==> src/rtl/mc_control_fsm.sv <==
// Multi-cycle control FSM for the MC_CPU datapath (MIPS subset).
// It steps each instruction through fetch, decode, execute, memory and writeback states.
// It drives the datapath mux selects and enables from the current state.
// Memory accesses wait on the mem_ready handshake.
// It counts retired instructions and stops in HALT until reset.
module mc_control_fsm #(
  parameter int          CNT_W    = 32,
  parameter logic [5:0]  OP_RTYPE = 6'h00,
  parameter logic [5:0]  OP_LW    = 6'h23,
  parameter logic [5:0]  OP_SW    = 6'h2b,
  parameter logic [5:0]  OP_BEQ   = 6'h04,
  parameter logic [5:0]  OP_ADDI  = 6'h08,
  parameter logic [5:0]  OP_J     = 6'h02,
  parameter logic [5:0]  OP_HALT  = 6'h3f
) (
  input  logic             clk,
  input  logic             reset,
  input  logic [5:0]       opcode,
  input  logic             zero,
  input  logic             mem_ready,
  output logic             pc_en,
  output logic             iord,
  output logic             mem_read,
  output logic             mem_write,
  output logic             ir_write,
  output logic             reg_dst,
  output logic             mem_to_reg,
  output logic             reg_write,
  output logic             alu_src_a,
  output logic [1:0]       alu_src_b,
  output logic [1:0]       alu_op,
  output logic [1:0]       pc_src,
  output logic [3:0]       state,
  output logic             halted,
  output logic [CNT_W-1:0] retired
);

  typedef enum logic [3:0] {
    S_FETCH  = 4'd0,
    S_DECODE = 4'd1,
    S_MEMADR = 4'd2,
    S_MEMRD  = 4'd3,
    S_MEMWB  = 4'd4,
    S_MEMWR  = 4'd5,
    S_EXEC   = 4'd6,
    S_ALUWB  = 4'd7,
    S_BRANCH = 4'd8,
    S_ADDIEX = 4'd9,
    S_ADDIWB = 4'd10,
    S_JUMP   = 4'd11,
    S_HALT   = 4'd12
  } state_e;

  localparam logic [CNT_W-1:0] CNT_ONE = {{(CNT_W-1){1'b0}}, 1'b1};

  state_e           state_q, state_d;
  logic [CNT_W-1:0] retired_q, retired_d;
  logic             pc_write_s;
  logic             branch_s;

  // State and retire counter registers; reset overrides any stall or partial instruction.
  always_ff @(posedge clk) begin
    if (reset) begin
      state_q   <= S_FETCH;
      retired_q <= '0;
    end else begin
      state_q   <= state_d;
      retired_q <= retired_d;
    end
  end

  // Next-state sequencing: memory states hold until mem_ready, and HALT is absorbing.
  always_comb begin
    state_d = state_q;
    case (state_q)
      S_FETCH: begin
        if (mem_ready) state_d = S_DECODE;
        else           state_d = S_FETCH;
      end
      S_DECODE: begin
        if ((opcode == OP_LW) || (opcode == OP_SW)) state_d = S_MEMADR;
        else if (opcode == OP_RTYPE)                state_d = S_EXEC;
        else if (opcode == OP_BEQ)                  state_d = S_BRANCH;
        else if (opcode == OP_ADDI)                 state_d = S_ADDIEX;
        else if (opcode == OP_J)                    state_d = S_JUMP;
        else if (opcode == OP_HALT)                 state_d = S_HALT;
        else                                        state_d = S_FETCH;
      end
      S_MEMADR: begin
        if (opcode == OP_LW)      state_d = S_MEMRD;
        else if (opcode == OP_SW) state_d = S_MEMWR;
        else                      state_d = S_FETCH;
      end
      S_MEMRD: begin
        if (mem_ready) state_d = S_MEMWB;
        else           state_d = S_MEMRD;
      end
      S_MEMWB:  state_d = S_FETCH;
      S_MEMWR: begin
        if (mem_ready) state_d = S_FETCH;
        else           state_d = S_MEMWR;
      end
      S_EXEC:   state_d = S_ALUWB;
      S_ALUWB:  state_d = S_FETCH;
      S_BRANCH: state_d = S_FETCH;
      S_ADDIEX: state_d = S_ADDIWB;
      S_ADDIWB: state_d = S_FETCH;
      S_JUMP:   state_d = S_FETCH;
      S_HALT:   state_d = S_HALT;
      default:  state_d = S_FETCH;
    endcase
  end

  // An instruction retires when control returns to FETCH from any other state.
  always_comb begin
    retired_d = retired_q;
    if ((state_q != S_FETCH) && (state_q != S_HALT) && (state_d == S_FETCH)) begin
      retired_d = retired_q + CNT_ONE;
    end else begin
      retired_d = retired_q;
    end
  end

  // Moore decode of the datapath controls; the fetch enables are also gated by mem_ready.
  always_comb begin
    iord       = 1'b0;
    mem_read   = 1'b0;
    mem_write  = 1'b0;
    ir_write   = 1'b0;
    reg_dst    = 1'b0;
    mem_to_reg = 1'b0;
    reg_write  = 1'b0;
    alu_src_a  = 1'b0;
    alu_src_b  = 2'b00;
    alu_op     = 2'b00;
    pc_src     = 2'b00;
    halted     = 1'b0;
    pc_write_s = 1'b0;
    branch_s   = 1'b0;
    case (state_q)
      S_FETCH: begin
        mem_read   = 1'b1;
        alu_src_b  = 2'b01;
        ir_write   = mem_ready;
        pc_write_s = mem_ready;
      end
      S_DECODE: begin
        alu_src_b = 2'b11;
      end
      S_MEMADR: begin
        alu_src_a = 1'b1;
        alu_src_b = 2'b10;
      end
      S_MEMRD: begin
        mem_read = 1'b1;
        iord     = 1'b1;
      end
      S_MEMWB: begin
        reg_write  = 1'b1;
        mem_to_reg = 1'b1;
      end
      S_MEMWR: begin
        mem_write = 1'b1;
        iord      = 1'b1;
      end
      S_EXEC: begin
        alu_src_a = 1'b1;
        alu_op    = 2'b10;
      end
      S_ALUWB: begin
        reg_write = 1'b1;
        reg_dst   = 1'b1;
      end
      S_BRANCH: begin
        alu_src_a = 1'b1;
        alu_op    = 2'b01;
        pc_src    = 2'b01;
        branch_s  = 1'b1;
      end
      S_ADDIEX: begin
        alu_src_a = 1'b1;
        alu_src_b = 2'b10;
      end
      S_ADDIWB: begin
        reg_write = 1'b1;
      end
      S_JUMP: begin
        pc_src     = 2'b10;
        pc_write_s = 1'b1;
      end
      S_HALT: begin
        halted = 1'b1;
      end
      default: begin
        halted = 1'b0;
      end
    endcase
    pc_en = pc_write_s | (branch_s & zero);
  end

  assign state   = state_q;
  assign retired = retired_q;

endmodule

==> config.mk <==
export PLATFORM = asap7
export DESIGN_NAME = mc_control_fsm
export DESIGN_NICKNAME = d
export VERILOG_FILES = /design/src/rtl/mc_control_fsm.sv
export SDC_FILE = /design/constraint.sdc
export NUM_CORES = 1
export LEC_CHECK = 0
export BUFFER_PORTS_ARGS = -buffer_cell BUFx3_ASAP7_75t_R
export CAP_MARGIN = 0
export CORE_ASPECT_RATIO = 0.5
export CORE_MARGIN = 1
export CORE_UTILIZATION = 55
export CORNER = BC
export CTS_CLUSTER_DIAMETER = 15
export DETAILED_ROUTE_END_ITERATION = 8
export PLACE_DENSITY = 0.85
export SYNTH_ARGS = -nofsm -noshare
export SYNTH_HDL_FRONTEND = slang
export SYNTH_SLANG_ARGS = --single-unit
export TNS_END_PERCENT = 30
==> constraint.sdc <==
# times in ps, capacitances in fF
create_clock -name clk -period 300 [get_ports clk]
set_input_delay 30 -clock clk [delete_from_list [all_inputs] [get_ports clk]]
set_output_delay 30 -clock clk [all_outputs]
set_load 0.5 [all_outputs]
; ---- Yosys cells after proc, flatten, opt, wreduce, memory -nomap -nowiden
; Cells that the tools add are included.
[word_totals]
reg_bits = 36
latchBits = 0
ramBits = 0
mem_bits_ro = 0
in_bits = 10
out_inout_bits = 52
elab_cells = 62
n_memories = 0
[op_classes]
add_sub_neg = 1
mul = 0
div_mod_pow = 0
n_lt_le_gt_ge = 0
eq_ne = 19
n_shift = 0
n_mux = 26
bitwise_logic = 2
reduce_logical = 12
[ops]
columns = operator, n
row1 = $add 32x1->32 const B, 1
row2 = $pmux 4 s8, 1
row3 = $mux 4, 6
row4 = $eq 4x4->1 const B, 5
row5 = $eq 6x6->1 const B, 3
row6 = $eq 4x3->1 const B, 4
row7 = $mux 3, 4
row8 = $mux 1, 11
row9 = $eq 4x2->1 const B, 2
row10 = $logic_not 4->1, 2
row11 = $pmux 2 s2, 2
row12 = $eq 6x2->1 const B, 1
row13 = $eq 6x3->1 const B, 1
row14 = $eq 6x4->1 const B, 1
row15 = $logic_not 6->1, 1
row16 = $pmux 2 s3, 1
row17 = $reduce_or 2->1, 3
row18 = $eq 4x1->1 const B, 1
row19 = $ne 4x4->1 const B, 1
row20 = $reduce_bool 4->1, 1
row21 = $reduce_or 4->1, 1
row22 = $reduce_or 3->1, 1
row23 = $logic_and 1x1->1, 2
row24 = $pmux 1 s2, 1
row25 = other kinds (3), 3

; ---- Longest topological paths before layout
; Gate-level depths: netlist of the first run.
[depth]
word_depth = 10
ltp_mapped = 10
mapped_depth_nobuf = 8

; ---- Least setup slack after synthesis of the first run
; No wires, ideal clock.
[synth_timing]
kind = register to register
startpoint = reg retired_q[1], in the netlist retired[1]
endpoint = reg retired_q[30], in the netlist retired[30]
setup_ps = 11.5
arrival_time_ps = 248.1
required_ps = 288.5
slack_ps = 40.3
stages_incl_launch_ff = 9
n_path_buf = 0
period_less_slack_ps = 259.7
cell_sequence = DFFHQNx1 > OR5x1 > OR4x2 > OR3x2 > NOR3x2 > AND2x4 > AND3x4 > AND4x2 > NOR3x2
[synth_via]
elab_chain_len = 1
[synth_rtl]
columns = item, line_no
row1 = start: declaration, 57  ; logic [CNT_W-1:0] retired_q, retired_d;
row2 = start signal: assignment, 68  ; retired_q <= retired_d;
row3 = $add 32x1->32, 118  ; retired_d = retired_q + CNT_ONE;
; Every way passes these cells.
; A chain may end at the register's enable or synchronous reset.

; ---- Worst setup path after layout of the first run
[layout_timing]
startpoint = reg state_q[0], in the netlist state[0]
endpoint = reg retired_q[13], in the netlist retired[13]
[layout_via]
elab_chain_len = 4
word_cells_on_any_way = 14
classes_between = eq/ne: 8 / mux: 1 / reduce/logical: 5
[layout_rtl]
columns = item, line_no
row1 = start: declaration, 56  ; state_e state_q, state_d;
row2 = start signal: assignment, 67  ; state_q <= state_d;
row3 = "$eq 4x4->1, or another cell as far along", 75  ; case (state_q)
row4 = $pmux 4 s8, 75
row5 = $logic_not 4->1, 117  ; if ((state_q != S_FETCH) && (state_q != S_HALT) && (state_d == S_FETCH)) begin
row6 = $logic_and 1x1->1 *, 117
; Every way passes the cells marked *; elsewhere a longest branch is shown, timed or not.

==> results.tsv, run 1 <==
stage	metric	value	unit
drt	wl_m4	75	um
synthesis	synth_area_leaders	DFFHQNx1, AND3x1, INVx1	
layout	layout.nets	344	
sta	setup_viol	0	
critical_path	setup.worst_path.class	reg -> reg	
layout	area_growth	21.17	%
outcome	outcome	complete, no violations	
critical_path	cp.arrival	323	ps
clock_network	hold_buffers	0	
die	die_area	96.04	um^2
critical_path	critPathMaxFanout	12	
grt	grt_pass1_wl	1.057	mm
job	drv_cap	0	
critical_path	crit_required	334	ps
place	gp_congestion	0.5530	
grt	grt_usage	8.099	%
die	rows	19	
drt	highest_layer	M5	
layout	antenna_cells	0	
synthesis	syn-instance-count	269	
place	placed_area	38.81	um^2
clock_network	clk_path_buf_depth	2	
drt	route.m3.wl	282	um
die	die_y	7.448	um
sta	period_share	96.52	%
clock_network	clock_latency	41	ps
sta	finalMaxSlewViolations	0	
sta	relSlewSlack	58.37	%
drt	ant_nets	0	
power	peakVddDrop	5855	uV
drt	vias_per_cell	6.750	
sta	worst_pin_slew	133.2	ps
critical_path	worst_setup_path_end_kind	flip-flop	
critical_path	startpoint	state[0]	
synthesis	netlist_top_cells_count	INVx1, DFFHQNx1, AND3x1	
synthesis	synthArstFlopShare	0	%
clock_network	cts-root-buf	BUFx4	
place	dp_hpwl	486.6	um
synthesis	netlist_area	32.65	um^2
clock_network	tritoncts	built	
grt	grt_max_degree	25	
grt	grt_pass1_vias	2417	
clock_network	ctsResizeCount	0	
drt	totalWireLength	619	um
sta	fin_skew	2.107	ps
layout	drive_gt1_share	41.32	%
sta	tns	0	ps
clock_network	cts.htree.levels	2	
clock_network	clkSlewWorstSetupHoldPaths	16	ps
layout	final_cell_area	39.56	um^2
drt	remaining_drc_errors	0	
power	powerDensity	8483	nW/um^2
grt	overflow	0	
synthesis	synthesis.yosys.warnings	1	
synthesis	synth-main-ff-cell	DFFHQNx1	
drt	via_count	2511	
sta	min_period	289.6	ps
die	die_x	12.90	um
power	p_leak	28.39	nW
synthesis	netlist-cell-type-count	38	
hold_path	worstHoldStart	reset	
critical_path	r2r_start	state[0]	
hold_path	hp-class	in -> reg	
clock_network	cts_setup_buffers	0	
drt	drtIter0Drc	37	
drt	first_pass_iters	2	
die	core_area	55.68	um^2
drt	m2_length	238	um
place	port_buffers	61	
die	initial_utilization	58.63	%
synthesis	synth_nets	279	
critical_path	startpoint_type	flip-flop	
clock_network	cts_buffers	5	
die	top_level_ports	62	
synthesis	syn_area_per_cell	0.1214	um^2
sta	max_freq	3454	MHz
synthesis	yosysMostFrequentCell	INVx1	
synthesis	yosysTopAreaCellShare	32.16	%
synthesis	synth_seq_cells	36	
synthesis	ys_seq_area_share	32.16	%
drt	post_drt_wl_per_cell	1.664	um
clock_network	clock_sinks	36	
synthesis	synth_top_area_cell	DFFHQNx1	
sta	hold_viol	0	
sta	rsz0062_at_grt	no	
-- kinds of logic after synthesis --
family          synth area share [%]
buf+inv                        10.14
flops                          32.16
compound gates                 16.17
xor+xnor                       4.913
simple gates                   36.62
-- registers in the layout, summed over array words and instances (netlist names) --
signal   flops
state        4
retired     32
-- per-stage QoR --
stage / std cells / setup WS (ps) / total power, W / hold WS (ps) / utilization [%]
after detailed placement: 365 / 9.870 / 0.0002266 / 39.87 / 69.70
after global placement: 365 / 16.73 / 0.0002264 / 38.95 / 69.70
after CTS: 372 / 13.19 / 0.0003368 / 7.898 / 71.04
after global routing: 372 / 3.427 / 0.0003430 / 7.491 / 71.04
final: 372 / 10.44 / 0.0003356 / 8.085 / 71.04
after floorplan: 269 / 40.35 / 0.0002139 / 34.83 / -
-- layer usage --
metal	vias up	GRT usage, %
M1	1022	-
M5	0	2.504
M4	28	4.241
M2	1318	17.68
M6	0	0
M7	-	0
M3	143	15.32
-- cells in the final DEF (no fill, tap or decap), types with 9 or more instances in the layout --
master and instances:
OAI21x1 13, DFFHQNx1 36, AO21x1 14, INVx1 44, BUFx3 70, XNOR2x2 9, NAND2x1 17, AND3x1 26
AND2x2 14, NOR2x1 13
-- power breakdown --
| part | internal (W) | switching (W) |
|---|---|---|
| Combinational | 0.0000174 | 0.0000197 |
| Sequential | 0.000182 | 0.00000155 |
| Clock | 0.0000560 | 0.0000593 |
| Total | 0.000255 | 0.0000805 |
-- worst max-delay path, cell delays in order (launching register included) --
cell and delay, ps:
DFFHQNx1 62, AND2x4 25, AND5x1 33, AO32x1 25, NOR3x1 17, AND5x2 37
BUFx6f 23, NAND3x1 17, XNOR2x2 25, AND2x2 14
-- worst paths after layout --
| kind | to | slack [ps] | cells past startpoint |
|---|---|---|---|
| worst min-delay path | retired[30] | 8 | 2 |
| worst max register to register | retired[13] | 10 | 9 |
| worst min register to register | retired[17] | 40 | 1 |
| worst max-delay path | retired[13] | 10 | 9 |
-- layout make-up --
cell class | instances | area [um^2]
sequential | 36 | 10.50
clock buffer | 7 | 0.7436
timing repair buffer | 71 | 6.269
tap | 38 | 1.108
multi-input combinational | 173 | 18.84
inverter | 47 | 2.100
fill | 284 | 16.13
No activity file was read; power rests on OpenSTA's default activity.
==> inputs of run 2 (changes only) <==
- CORE_UTILIZATION: 55 -> 56
- CTS_BUF_LIST: not set -> BUFx2_ASAP7_75t_R
- PLACE_DENSITY: 0.85 -> 0.87
==> run 2 against run 1 <==
Compared with the run above: clock power decreased by 21%; routed wire length increased by 4.4%; total power decreased by 7.6%; non-clock buffer count decreased by 2; cell count decreased by 0.27%; sequential power about the same; critical path type unchanged; largest power group unchanged; highest routed layer unchanged.
==> results.tsv, run 2 (same netlist as run 1, synthesis figures left out) <==
stage	metric	value	unit
critical_path	critPathTopFamily	simple AND/OR/NAND/NOR gates	
critical_path	slowest_delay	60	ps
power	p_switching	0.00008557	W
layout	multi_input_area	18.84	um^2
layout	largest_reg_flops	32	
outcome	outcome	complete, no violations	
sta	worst_pin_slew	132.1	ps
grt	m4_usage	4.153	%
critical_path	worst_setup_path_end_kind	flip-flop	
clock_network	tritoncts	built	
sta	layout_setup_ws	10.16	ps
clock_network	cts-root-buf	BUFx2	
critical_path	cp.arrival	321	ps
drt	first_pass_iters	4	
die	rows	19	
layout	mostFrequentLayoutCell	BUFx3	
clock_network	clk_path_buf_depth	2	
die	core_area	55.13	um^2
critical_path	critPathMaxFanout	12	
hold_path	worstHoldStart	reset	
layout	drive_gt1_share	41.14	%
critical_path	startpoint_type	flip-flop	
die	top_level_ports	62	
sta	rsz0062_at_grt	no	
place	dp_hpwl	516.1	um
die	die_y	7.399	um
power	clock_power_share	29.4	%
grt	overflow	0	
sta	max_freq	3450	MHz
sta	finalMaxSlewViolations	0	
sta	tns	0	ps
clock_network	clock_sinks	36	
grt	grt_usage	8.936	%
critical_path	startpoint	state[1]	
power	internal_power	0.0002244	W
die	initial_utilization	59.22	%
power	p_leak	28.14	nW
drt	ant_nets	0	
drt	post_drt_wl_per_cell	1.741	um
layout	antenna_cells	0	
power	netSwitchingFraction	27.61	%
hold_path	hp-class	in -> reg	
grt	grt.m2_usage	18.08	%
grt	grt_max_degree	25	
critical_path	critPathBufInv	2	
sta	min_period	289.8	ps
clock_network	cts_setup_buffers	0	
power	peakVddDrop	4522	uV
job	drv_cap	0	
die	die_area	94.69	um^2
clock_network	ctsResizeCount	0	
layout	regArea	10.50	um^2
critical_path	crit_required	331	ps
critical_path	r2r_start	state[1]	
grt	grt_pass1_wl	1.108	mm
clock_network	clkSlewWorstSetupHoldPaths	27	ps
layout	fillerInstances	290	
sta	period_share	96.61	%
drt	remaining_drc_errors	0	
sta	hold_viol	0	
die	die_x	12.80	um
sta	setup_viol	0	
layout	final_cell_mix	BUFx3, INVx1, DFFHQNx1, AND3x1, NAND2x1	
place	place_inst	363	
grt	top_usage_layer	M3	
place	port_buffers	61	
clock_network	clock_latency	39	ps
layout	layoutNonFillerInstCount	371	
grt	grt_pass1_vias	2549	
sta	relSlewSlack	58.72	%
drt	drtIter0Drc	51	
power	powerDensity	7897	nW/um^2
clock_network	hold_buffers	0	
critical_path	reg2reg_setup_slack	10	ps
layout	layout.nets	342	
grt	grtUsagem3	18.94	%
place	post-place-ws	12.82	ps
critical_path	cp_cell_sequence	INVx2, AND5x1, AO32x1, NOR3x1, AND5x2, BUFx6f, NAND3x1, XNOR2x2, AND2x2	
critical_path	setup.worst_path.class	reg -> reg	
power	p_comb_share	12.1	%
layout	utilization	71.20	%
place	gp_congestion	0.5450	
layout	area_growth	20.23	%
drt	totalWireLength	646	um
power	pwr-share-seq	58.5	%
clock_network	cts_buffers	5	
drt	via_count	2510	
critical_path	slowest_stage	DFFHQNx1	
clock_network	cts.htree.levels	2	
drt	vias_per_cell	6.765	
sta	fin_skew	3.792	ps
## run 2: cell types whose count changed in the layout (fill, tap and decap cells not counted), sizes merged
| cell | change |
|---|---|
| BUF | -4 |
| INV | +3 |
## run 2: power groups by stage
| stage | sequential, W | combinational [W] | clock [W] |
|---|---|---|---|
| final | 0.000181 | 0.0000375 | 0.0000910 |
| after global placement | 0.000189 | 0.0000372 | 0 |
| after floorplan | 0.000189 | 0.0000248 | 0 |
| after detailed placement | 0.000189 | 0.0000374 | 0 |
| after CTS | 0.000181 | 0.0000376 | 0.0000916 |
| after global routing | 0.000182 | 0.0000392 | 0.0000976 |
## run 2: path summary, 6_finish.rpt
check,endpoint,depth (start not counted)
setup reg to reg,retired[13],9
hold / removal,retired[30],2
hold reg to reg,retired[17],1
setup / recovery,retired[13],9
## run 2: metal layers
metal	routed length [um]	part of all wire [%]
M3	312	48
M5	25	3.9
M2	232	36
M6	0	0
M4	76	12
M7	0	0
## run 2: final cells by class
type / instances / share of cell area, %
flip-flops and latches: 36 / 26.75
clock buffers: 5 / 0.9287
repair buffers: 69 / 15.68
multi-input cells: 173 / 47.99
inverters: 47 / 5.349
well taps: 38 / 2.823
clock inverters: 3 / 0.4829
## run 2: metrics by stage
step,total power [W],hold WS (ps),area [um^2]
floorplan,0.0002139,34.83,32.64
global placement,0.0002260,39.09,38.70
detailed placement,0.0002263,39.92,38.70
CTS,0.0003106,7.773,39.25
global route,0.0003184,7.468,39.25
finish,0.0003100,8.067,39.25
